## src/rtl/id_ex_stage.sv

```systemverilog
// ID/EX pipeline register: 1-cycle d_* -> e_*, bubbles on load-use or flush, freezes on memory wait.
// A flush seen during a wait is remembered and applied on the release edge.
module id_ex_stage #(
  parameter int DATA_W = 32,
  parameter int REG_W  = 4
) (
  input  logic              clk,
  input  logic              rst,
  input  logic              d_valid,
  input  logic [REG_W-1:0]  d_R2,
  input  logic [REG_W-1:0]  d_R3,
  input  logic [REG_W-1:0]  d_DestR,
  input  logic [DATA_W-1:0] d_R2res,
  input  logic [DATA_W-1:0] d_R3res,
  input  logic [1:0]        d_ExtndSel,
  input  logic              d_immF,
  input  logic              d_MemRead,
  input  logic              d_MemWrite,
  input  logic              d_RegWrite,
  input  logic [3:0]        d_AluOp,
  input  logic              flush,
  input  logic              mem_req,
  input  logic              mem_ready,
  output logic              e_valid,
  output logic [REG_W-1:0]  e_R2,
  output logic [REG_W-1:0]  e_R3,
  output logic [REG_W-1:0]  e_DestR,
  output logic [DATA_W-1:0] e_R2res,
  output logic [DATA_W-1:0] e_R3res,
  output logic [1:0]        e_ExtndSel,
  output logic              e_immF,
  output logic              e_MemRead,
  output logic              e_MemWrite,
  output logic              e_RegWrite,
  output logic [3:0]        e_AluOp,
  output logic              stall_fd,
  output logic              stall_xm,
  output logic [15:0]       stall_cnt
);

  localparam logic [0:0] RUN  = 1'b0;
  localparam logic [0:0] WAIT = 1'b1;

  logic [0:0] state;
  logic [0:0] state_nxt;
  logic       pending_flush;
  logic       use_r2;
  logic       use_r3;
  logic       lu_hazard;
  logic       mem_stall;
  logic       flush_eff;

  always_comb begin
    use_r2    = ~(d_immF & d_ExtndSel[1]);
    use_r3    = ~d_immF | (d_ExtndSel == 2'b00);
    mem_stall = mem_req & ~mem_ready;
    flush_eff = flush | pending_flush;
    lu_hazard = d_valid & e_valid & e_MemRead & e_RegWrite &
                ((use_r2 & (d_R2 == e_DestR)) | (use_r3 & (d_R3 == e_DestR)));
    // During a flush the front end must be free to fetch the branch target.
    stall_fd  = mem_stall | (lu_hazard & ~flush_eff);
    stall_xm  = mem_stall;
  end

  always_comb begin
    state_nxt = state;
    case (state)
      RUN:     if (mem_stall) state_nxt = WAIT;
      WAIT:    if (!mem_stall) state_nxt = RUN;
      default: state_nxt = RUN;
    endcase
  end

  always_ff @(posedge clk) begin
    if (rst) begin
      state         <= RUN;
      pending_flush <= 1'b0;
      stall_cnt     <= 16'h0000;
    end else begin
      state <= state_nxt;
      if (mem_stall) begin
        if (flush) pending_flush <= 1'b1;
      end else if (state == WAIT) begin
        pending_flush <= 1'b0;
      end
      if (stall_fd && (stall_cnt != 16'hFFFF)) stall_cnt <= stall_cnt + 16'd1;
    end
  end

  always_ff @(posedge clk) begin
    if (rst || (!mem_stall && (flush_eff || lu_hazard))) begin
      e_valid    <= 1'b0;
      e_R2       <= '0;
      e_R3       <= '0;
      e_DestR    <= '0;
      e_R2res    <= '0;
      e_R3res    <= '0;
      e_ExtndSel <= 2'b00;
      e_immF     <= 1'b0;
      e_MemRead  <= 1'b0;
      e_MemWrite <= 1'b0;
      e_RegWrite <= 1'b0;
      e_AluOp    <= 4'h0;
    end else if (!mem_stall) begin
      e_valid    <= d_valid;
      e_R2       <= d_R2;
      e_R3       <= d_R3;
      e_DestR    <= d_DestR;
      e_R2res    <= d_R2res;
      e_R3res    <= d_R3res;
      e_ExtndSel <= d_ExtndSel;
      e_immF     <= d_immF;
      e_MemRead  <= d_MemRead;
      e_MemWrite <= d_MemWrite;
      e_RegWrite <= d_RegWrite;
      e_AluOp    <= d_AluOp;
    end
  end

endmodule

```

## config.mk

```make
export PLATFORM = asap7
export DESIGN_NAME = id_ex_stage
export DESIGN_NICKNAME = d
export VERILOG_FILES = /design/src/rtl/id_ex_stage.sv
export SDC_FILE = /design/constraint.sdc
export NUM_CORES = 1
export LEC_CHECK = 0
export ABC_AREA = 1
export ABC_CLOCK_PERIOD_IN_PS = 360
export BUFFER_PORTS_ARGS = -buffer_cell BUFx2_ASAP7_75t_R
export CAP_MARGIN = 20
export CORE_ASPECT_RATIO = 1.1
export CORE_MARGIN = 1
export CORE_UTILIZATION = 53
export CORNER = TC
export CTS_CLUSTER_DIAMETER = 50
export DETAILED_ROUTE_END_ITERATION = 10
export PLACE_DENSITY = 0.82
export SLEW_MARGIN = 20
export SYNTH_ARGS = -nofsm -noshare
export SYNTH_HDL_FRONTEND = slang
export SYNTH_SLANG_ARGS = --single-unit
```

## constraint.sdc

```tcl
# times in ps, capacitances in fF
create_clock -name clk -period 360 [get_ports clk]
set_input_delay 72 -clock clk [delete_from_list [all_inputs] [get_ports clk]]
set_output_delay 72 -clock clk [all_outputs]
set_load 5 [all_outputs]
```

==> results of run 1 <==
-- sequential cells by signal, indices dropped and copies added, names as in the netlist --
name           flops
e_DestR            4
state              1
e_R3               4
stall_cnt         16
e_R2               4
e_immF             1
e_valid            1
e_RegWrite         1
e_AluOp            4
e_R3res           32
pending_flush      1
e_R2res           32
e_MemRead          1
e_ExtndSel         2
e_MemWrite         1
-- layout by cell type (no fill, tap or decap) --
cell type     instances
AND2x2                6
AND2x4                1
AND3x1                4
AND4x1                1
AO21x1                2
AO32x1                1
AOI21x1             105
BUFx10                1
BUFx2               195
BUFx24                2
BUFx3                16
BUFx4                 9
BUFx4f                1
BUFx6f                9
CKINVDCx5p33          1
DFFHQNx1            104
DFFHQNx2              1
INVx1               109
INVx2                 2
INVx3                 1
INVx4                 1
INVx6                 3
INVx8                 1
NAND2x1              91
NAND2x2               3
NAND3x1              16
NAND3x2               1
NOR2x1               16
NOR2x2                3
NOR3x1                2
OA21x2               88
OAI21x1              18
OR3x1                 1
XNOR2x1               2
XNOR2x2               3
XOR2x2               17
-- where the power goes --
group | total (mW) | internal, mW | switching [mW]
combinational | 0.187 | 0.0795 | 0.107
sequential | 0.375 | 0.364 | 0.0107
clock | 0.220 | 0.0977 | 0.122
total | 0.781 | 0.541 | 0.240
-- worst paths after layout --
check | start | end | cells after the start
max | e_DestR[0] | stall_fd | 6
min | rst | stall_cnt[10] | 2
max reg2reg | e_DestR[2] | e_R3res[1] | 9
min reg2reg | state | pending_flush | 1
-- stage by stage --
stage	std cells	total power, mW	util	setup WS, ps	area [sq um]
floorplan	645	0.5250	-	43.65	81.53
global placement	907	0.5715	0.6493	50.28	97.00
detailed placement	907	0.5740	0.6493	41.73	97.00
CTS	927	0.7834	0.6675	2.425	99.71
global route	931	0.8014	0.6699	0.1663	100.1
finish	931	0.7814	0.6699	10.95	100.1
-- cell type report --
class / count / area, sq um / area share
clock buffers: 12 / 1.677 / 0.01675
inverters: 114 / 5.190 / 0.05186
repair buffers: 221 / 17.36 / 0.1735
well taps: 94 / 2.741 / 0.02739
multi-input cells: 381 / 41.80 / 0.4177
flip-flops and latches: 105 / 30.63 / 0.3061
clock inverters: 4 / 0.6707 / 0.006702
-- timing repair --
action / in CTS / in global routing
pin swaps: 0 / 2
gates resized for setup: 1 / 1
setup buffers: 4 / 4
setup endpoints to repair: 1 / 1
endpoints found under the hold margin: 0 / 0
-- per-layer routing --
| metal | track usage | vias up | wire length [um] |
|---|---|---|---|
| M1 | - | 2391 | - |
| M2 | 0.1994 | 3032 | 590 |
| M3 | 0.1939 | 316 | 813 |
| M4 | 0.02670 | 115 | 139 |
| M5 | 0.04395 | 0 | 103 |
| M6 | 0 | 0 | 0 |
| M7 | 0 | - | 0 |
-- logic make-up (layout without fill, tap and decap cells) --
group | after synthesis | in the layout
AO/OA/AOI/OAI | 214 | 214
buffers and inverters | 159 | 351
AND/OR/NAND/NOR | 145 | 145
flip-flops | 105 | 105
XOR/XNOR | 22 | 22
==> flow_metrics.py, run 1 <==
metrics = {
    "clock_tree": {
        "cts_tree": "done",
        "clock_latency_ps": 67,
        "h-tree-depth": 3,
        "ctsHoldBuffers": 0,
        "numCtsBuffers": 9,
        "clockBufferDepth": 2,
        "clock_sinks": 105,
        "ctsRootBufferMaster": "BUFx4",
        "clkTransAtPathRegs_ps": 32,
    },
    "synth": {
        "async_reset_ff_frac": 0,
        "synth_ff_type": "DFFHQNx1",
        "syn_avg_cell_area_sq_um": 0.1264,
        "synth_top_area_cell": "DFFHQNx1",
        "syn_area_sq_um": 81.53,
        "ys_ff_latch": 105,
        "yosysUniqueCellTypes": 29,
        "synth_common_cells": "INVx1 (111), AOI21x1 (105), DFFHQNx1 (105)",
        "yosysSeqAreaShare": 0.3755,
        "synth-compound-area-share": 0.2897,
        "synth_top_area_share": 0.3755,
        "yosysMostFrequentCell": "INVx1",
        "synth_xor_area_frac": 0.04363,
        "synthAdderAreaFrac": 0,
        "synth_cells": 645,
        "synthTopCellsByArea": "DFFHQNx1 (38%), AOI21x1 (15%), OA21x2 (11%)",
        "synthSimpleGateAreaFrac": 0.1794,
        "synth_comb_area_leader": "compound AO/OA/AOI/OAI gates",
        "syn_nets": 737,
        "yosys_warnings": 1,
    },
    "critical_path": {
        "cp_top_family": "flip-flops",
        "crit_path_start_kind": "flop",
        "cp_common_cell": "OAI21x1",
        "slowest_stage": "DFFHQNx1",
        "r2r_setup_slack_ps": 20,
        "crit_required_ps": 288,
        "crit_chain": "XOR2x2 > NAND3x1 > NOR2x1 > OAI21x1 > OAI21x1 > BUFx3",
        "critPathMaxFanout": 5,
        "critPathKind": "reg -> out",
        "critPathCaptureType": "output pin",
        "crit_buf_inv": 1,
        "cpPeakStageDelay_ps": 74,
        "crit_arrival_ps": 277,
    },
    "detailed_routing": {
        "wirelength_um": 1646,
        "first_pass_iters": 4,
        "drt_iter0_markers": 128,
        "drc": 0,
        "viasPerCell": 6.288,
        "wl_per_cell_um": 1.768,
        "postRouteAntennaNets": 0,
        "num_vias": 5854,
    },
    "layout": {
        "final_nets": 924,
        "fillers": 756,
        "synthToLayoutAreaGrowth_pct": 22.75,
        "layout-drive-gt1-share": 0.4361,
        "antenna_cells": 0,
    },
    "sta": {
        "finalHoldViolations": 0,
        "skew_ps": 5.990,
        "fin_crit_sh": 0.9696,
        "whs_ps": 33.61,
        "clock.fmax_mhz": 2865,
        "slew_violations": 0,
        "slew_headroom": 0.6036,
        "setup_tns_ps": 0,
        "min_period_ps": 349.0,
        "worstMarginPinSlew_ps": 126.8,
        "setup_viol": 0,
        "rsz0062_at_grt": "no",
    },
    "flow_run": {
        "max-cap-violations": 0,
    },
    "status": {
        "status": "complete, no violations",
    },
    "placed_design": {
        "io_buffer_count": 196,
        "gp_congestion": 0.5717,
        "hpwl_um": 1285,
    },
    "pwr": {
        "ir_drop_uv": 2949,
        "power.density_nw_per_um2": 7808,
        "p_leak_nw": 86.93,
    },
    "floorplanning": {
        "fp.dieArea_sq_um": 207.5,
        "die_w_um": 13.83,
        "core_area_sq_um": 149.4,
        "num_rows": 47,
        "die_h_um": 15.01,
        "io_pins": 197,
        "start_util": 0.5458,
    },
    "global_route": {
        "grt_pass1_vias": 5772,
        "grt_overflow": 0,
        "track_usage": 0.09504,
        "grt_max_degree": 69,
        "grt_pass1_wl_um": 2626,
    },
    "worst_hold_path": {
        "hp-class": "in -> reg",
    },
}
No activity file was read; power rests on OpenSTA's default activity.
==> run 2, diff against run 1 <==
--- a/config.mk
+++ b/config.mk
@@ -11,11 +11,12 @@
 export CAP_MARGIN = 20
 export CORE_ASPECT_RATIO = 1.1
 export CORE_MARGIN = 1
-export CORE_UTILIZATION = 53
+export CORE_UTILIZATION = 54
 export CORNER = TC
+export CTS_BUF_LIST = BUFx4_ASAP7_75t_R BUFx8_ASAP7_75t_R
 export CTS_CLUSTER_DIAMETER = 50
 export DETAILED_ROUTE_END_ITERATION = 10
-export PLACE_DENSITY = 0.82
+export PLACE_DENSITY = 0.84
 export SLEW_MARGIN = 20
 export SYNTH_ARGS = -nofsm -noshare
 export SYNTH_HDL_FRONTEND = slang
==> flow_metrics.py, run 2 (synthesis gave the netlist of run 1 again) <==
metrics = {
    "sta": {
        "finalHoldViolations": 0,
        "slew_headroom": 0.6183,
        "min_period_ps": 351.9,
        "setup_ws_ps": 8.131,
        "skew_ps": 5.448,
        "setup_viol": 0,
        "rsz0062_at_grt": "yes",
        "whs_ps": 36.84,
        "worstMarginPinSlew_ps": 122.2,
        "setup_tns_ps": 0,
        "clock.fmax_mhz": 2842,
        "slew_violations": 0,
        "fin_crit_sh": 0.9774,
    },
    "floorplanning": {
        "die_h_um": 14.89,
        "die_w_um": 13.72,
        "fp.dieArea_sq_um": 204.2,
        "io_pins": 197,
        "num_rows": 47,
        "core_area_sq_um": 148.0,
        "start_util": 0.5508,
    },
    "detailed_routing": {
        "drt_iter0_markers": 113,
        "postRouteAntennaNets": 0,
        "first_pass_iters": 4,
        "viasPerCell": 6.274,
        "wirelength_um": 1618,
        "wl_per_cell_um": 1.751,
        "drc": 0,
        "num_vias": 5797,
    },
    "critical_path": {
        "critPathMaxFanout": 4,
        "critPathKind": "reg -> out",
        "crit_arrival_ps": 280,
        "cp-startpoint": "e_DestR[2]",
        "r2r_end": "stall_cnt[7]",
        "r2r_setup_slack_ps": 38,
        "critPathCaptureType": "output pin",
        "crit_path_start_kind": "flop",
        "reg2reg_from": "stall_cnt[0]",
        "crit_required_ps": 288,
        "reg2reg_depth": 9,
    },
    "layout": {
        "layout-drive-gt1-share": 0.4301,
        "final_common_cell": "BUFx2",
        "final_nets": 917,
        "top_regs": "e_R2res: 32 flops, e_R3res: 32 flops, stall_cnt: 16 flops",
        "antenna_cells": 0,
        "fillers": 760,
        "synthToLayoutAreaGrowth_pct": 20.58,
        "final_cell_mix": "BUFx2 (195), INVx1 (109), AOI21x1 (105), DFFHQNx1 (105), NAND2x1 (91)",
    },
    "global_route": {
        "grt_pass1_vias": 5702,
        "grt_overflow": 0,
        "track_usage": 0.09711,
        "grt_max_degree": 48,
        "grt_pass1_wl_um": 2623,
    },
    "clock_tree": {
        "clock_sinks": 105,
        "clock_latency_ps": 67,
        "numCtsBuffers": 9,
        "ctsRootBufferMaster": "BUFx4",
        "cts_tree": "done",
        "clockBufferDepth": 2,
        "h-tree-depth": 3,
        "clkTransAtPathRegs_ps": 31,
        "ctsHoldBuffers": 0,
    },
    "placed_design": {
        "gp_congestion": 0.5613,
        "hpwl_um": 1242,
        "io_buffer_count": 196,
        "place_ws_ps": 42.50,
    },
    "pwr": {
        "p_leak_nw": 83.87,
        "ir_drop_uv": 2233,
        "power.total_uw": 736.2,
        "power.density_nw_per_um2": 7488,
    },
    "status": {
        "status": "complete, no violations",
    },
    "flow_run": {
        "max-cap-violations": 0,
    },
    "worst_hold_path": {
        "whs_endpoint": "e_DestR[2]",
        "holdPathStages": 4,
        "hold_path_startpoint": "d_DestR[2]",
        "hp-class": "in -> reg",
    },
}
==> run 2: cell count changes in the layout (fill, tap and decap cells not counted), moves of 2 or more <==
cell | previous run | this run
INVx2 | 2 | 4
INVx6 | 3 | 0
BUFx3 | 16 | 10
INVx4 | 1 | 3
BUFx24 | 2 | 0
==> run 2: repair_timing <==
action	in CTS	in global routing
setup buffers	2	0
endpoints found under the hold margin	0	0
pin swaps	1	1
gates resized for setup	1	0
endpoints found under the setup margin	1	1
==> run 2: critical path, cell delays in order (launching register included) <==
cell      delay (ps)
DFFHQNx1          73
XNOR2x1           29
NOR2x1            17
INVx1             14
NOR2x1            15
OAI21x1           16
OAI21x1           16
BUFx3             30
==> run 2: metal layers <==
metal	vias up	part of all wire	wire length [um]	GRT usage
M4	114	0.080	129	0.02821
M3	321	0.48	769	0.1887
M6	0	0	0	0
M7	-	0	0	0
M1	2377	-	-	-
M5	0	0.067	109	0.04959
M2	2985	0.38	610	0.2096
==> run 2: through the flow <==
stage               area [sq um]  cells    util
floorplan                  81.53    645       -
global placement           96.56    906  0.6524
detailed placement         96.56    906  0.6524
CTS                        98.31    924  0.6642
global route               98.31    924  0.6642
finish                     98.31    924  0.6642
==> run 2: power breakdown <==
part           leakage [nW]  switching (mW)  internal [mW]
clock network          1.82           0.113         0.0648
logic                  58.6           0.106         0.0767
registers              23.5          0.0108          0.364
total                  83.9           0.230          0.506
==> run 2: final cells by class <==
type                       count  area [sq um]  share of cell area
clock buffer                  11         1.196             0.01216
clock inverter                 5        0.3645            0.003708
inverter                     114         5.190             0.05280
multi-input combinational    381         41.80              0.4252
sequential                   105         30.62              0.3114
tap                           94         2.741             0.02788
timing repair buffer         214         16.40              0.1668
==> run 2: how the worst max path moves through the flow <==
stage | endpoint | slack, ps | depth (start not counted)
floorplan | stall_fd | 44 | 7
global placement | stall_cnt[5] | 51 | 9
detailed placement | stall_cnt[7] | 43 | 9
CTS | stall_fd | 4 | 7
global route | stall_fd | -6 | 7
finish | stall_fd | 8 | 7
==> run 3, diff against run 2 <==
--- a/config.mk
+++ b/config.mk
@@ -17,7 +17,9 @@
 export CTS_CLUSTER_DIAMETER = 50
 export DETAILED_ROUTE_END_ITERATION = 10
 export PLACE_DENSITY = 0.84
+export SETUP_SLACK_MARGIN = 15.0
 export SLEW_MARGIN = 20
 export SYNTH_ARGS = -nofsm -noshare
 export SYNTH_HDL_FRONTEND = slang
 export SYNTH_SLANG_ARGS = --single-unit
+export TNS_END_PERCENT = 50
==> flow_metrics.py, run 3 (synthesis gave the netlist of run 1 again) <==
metrics = {
    "clock_tree": {
        "h-tree-depth": 3,
        "clock_sinks": 105,
        "clockBufferDepth": 2,
        "ctsHoldBuffers": 0,
        "ctsRootBufferMaster": "BUFx4",
        "cts_tree": "done",
        "numCtsBuffers": 9,
        "clkTransAtPathRegs_ps": 31,
        "clock_latency_ps": 67,
    },
    "sta": {
        "slew_headroom": 0.6575,
        "whs_ps": 37.42,
        "skew_ps": 5.155,
        "worstMarginPinSlew_ps": 109.6,
        "finalHoldViolations": 0,
        "clock.fmax_mhz": 2845,
        "setup_viol": 0,
        "rsz0062_at_grt": "yes",
        "setup_tns_ps": 0,
        "fin_crit_sh": 0.9764,
        "min_period_ps": 351.5,
        "slew_violations": 0,
    },
    "layout": {
        "antenna_cells": 0,
        "stdcell_area_sq_um": 98.63,
        "layout-drive-gt1-share": 0.4322,
        "final_cells": 927,
        "multiInputGateArea_sq_um": 41.80,
        "final_common_cell": "BUFx2",
        "synthToLayoutAreaGrowth_pct": 20.98,
        "top_regs": "e_R2res: 32 flops, e_R3res: 32 flops, stall_cnt: 16 flops",
        "final_nets": 920,
        "final_cell_mix": "BUFx2 (195), INVx1 (109), AOI21x1 (105), DFFHQNx1 (105), NAND2x1 (91)",
        "fillers": 753,
        "regArea_sq_um": 30.62,
    },
    "global_route": {
        "grt_overflow": 0,
        "grt_pass1_vias": 5714,
        "grt_pass1_wl_um": 2628,
        "track_usage": 0.09732,
        "grt_max_degree": 48,
    },
    "critical_path": {
        "crit_arrival_ps": 280,
        "critPathMaxFanout": 4,
        "critPathKind": "reg -> out",
        "crit_required_ps": 288,
        "critPathCaptureType": "output pin",
        "crit_path_start_kind": "flop",
    },
    "placed_design": {
        "dp.cells": 906,
        "post_dp_cell_area_sq_um": 96.56,
        "gp_congestion": 0.5613,
        "io_buffer_count": 196,
        "hpwl_um": 1242,
    },
    "detailed_routing": {
        "num_vias": 5856,
        "viasPerCell": 6.317,
        "wl_per_cell_um": 1.755,
        "wirelength_um": 1627,
        "postRouteAntennaNets": 0,
        "first_pass_iters": 4,
        "drt_iter0_markers": 100,
        "m3_length_um": 775,
        "wl_m2_um": 611,
        "wl_m4_um": 130,
        "drc": 0,
    },
    "worst_hold_path": {
        "hp-class": "in -> reg",
    },
    "pwr": {
        "ir_drop_uv": 2234,
        "p_leak_nw": 84.42,
        "power.density_nw_per_um2": 7479,
    },
    "floorplanning": {
        "start_util": 0.5508,
        "num_rows": 47,
        "core_area_sq_um": 148.0,
        "die_h_um": 14.89,
        "fp.dieArea_sq_um": 204.2,
        "io_pins": 197,
        "die_w_um": 13.72,
    },
    "status": {
        "status": "complete, no violations",
    },
    "flow_run": {
        "max-cap-violations": 0,
    },
}
## run 3: changes by cell type in the layout (fill, tap and decap cells not counted)
cell    previous run  this run
BUFx6f             9         8
BUFx3             10        13
BUFx10             0         1
## run 3: worst paths after layout
| path | from | to | slack, ps | cells after the start |
|---|---|---|---|---|
| worst min-delay path | d_DestR[2] | e_DestR[2] | 37 | 4 |
| worst max-delay path | e_DestR[2] | stall_fd | 8 | 7 |
| worst max register to register | e_DestR[2] | e_R3res[20] | 24 | 9 |
| worst min register to register | state | pending_flush | 60 | 1 |
## run 3: cell type report
type | instances | share of cell area
multi-input cells | 381 | 0.4238
flip-flops and latches | 105 | 0.3104
repair buffers | 217 | 0.1695
inverters | 114 | 0.05262
well taps | 94 | 0.02779
clock buffers | 11 | 0.01212
clock inverters | 5 | 0.003695
## run 3: routing by layer
| metal | global-route usage | part of all wire | vias up |
|---|---|---|---|
| M4 | 0.02821 | 0.080 | 113 |
| M1 | - | - | 2382 |
| M3 | 0.1893 | 0.48 | 335 |
| M6 | 0 | 0 | 0 |
| M5 | 0.04959 | 0.067 | 0 |
| M2 | 0.2099 | 0.38 | 3026 |
| M7 | 0 | 0 | - |
## run 3: what timing repair did
item,CTS,global route
setup endpoints to repair,1,1
gates cloned,0,0
setup buffers,4,1
resized for setup,1,2
pin swaps,4,2
## run 3: per-stage QoR
step | setup slack [ps] | total power [mW] | util
2_1_floorplan | 43.65 | 0.5250 | -
3_3_place_gp | 50.79 | 0.5699 | 0.6524
3_5_place_dp | 42.50 | 0.5723 | 0.6524
4_1_cts | 9.318 | 0.7403 | 0.6654
5_1_grt | -4.714 | 0.7584 | 0.6664
6_report | 8.481 | 0.7377 | 0.6664
## run 3: report_power, final
part	switching, mW	leakage [nW]	internal (mW)	total (mW)
Sequential	0.0107	23.5	0.364	0.375
Combinational	0.107	59.1	0.0780	0.185
Clock	0.113	1.82	0.0648	0.178
## run 3: critical path: stages (launching register included)
cell	delay, ps
DFFHQNx1	73
XNOR2x1	32
NOR2x1	17
INVx1	14
NOR2x1	14
OAI21x1	15
OAI21x1	16
BUFx3	30
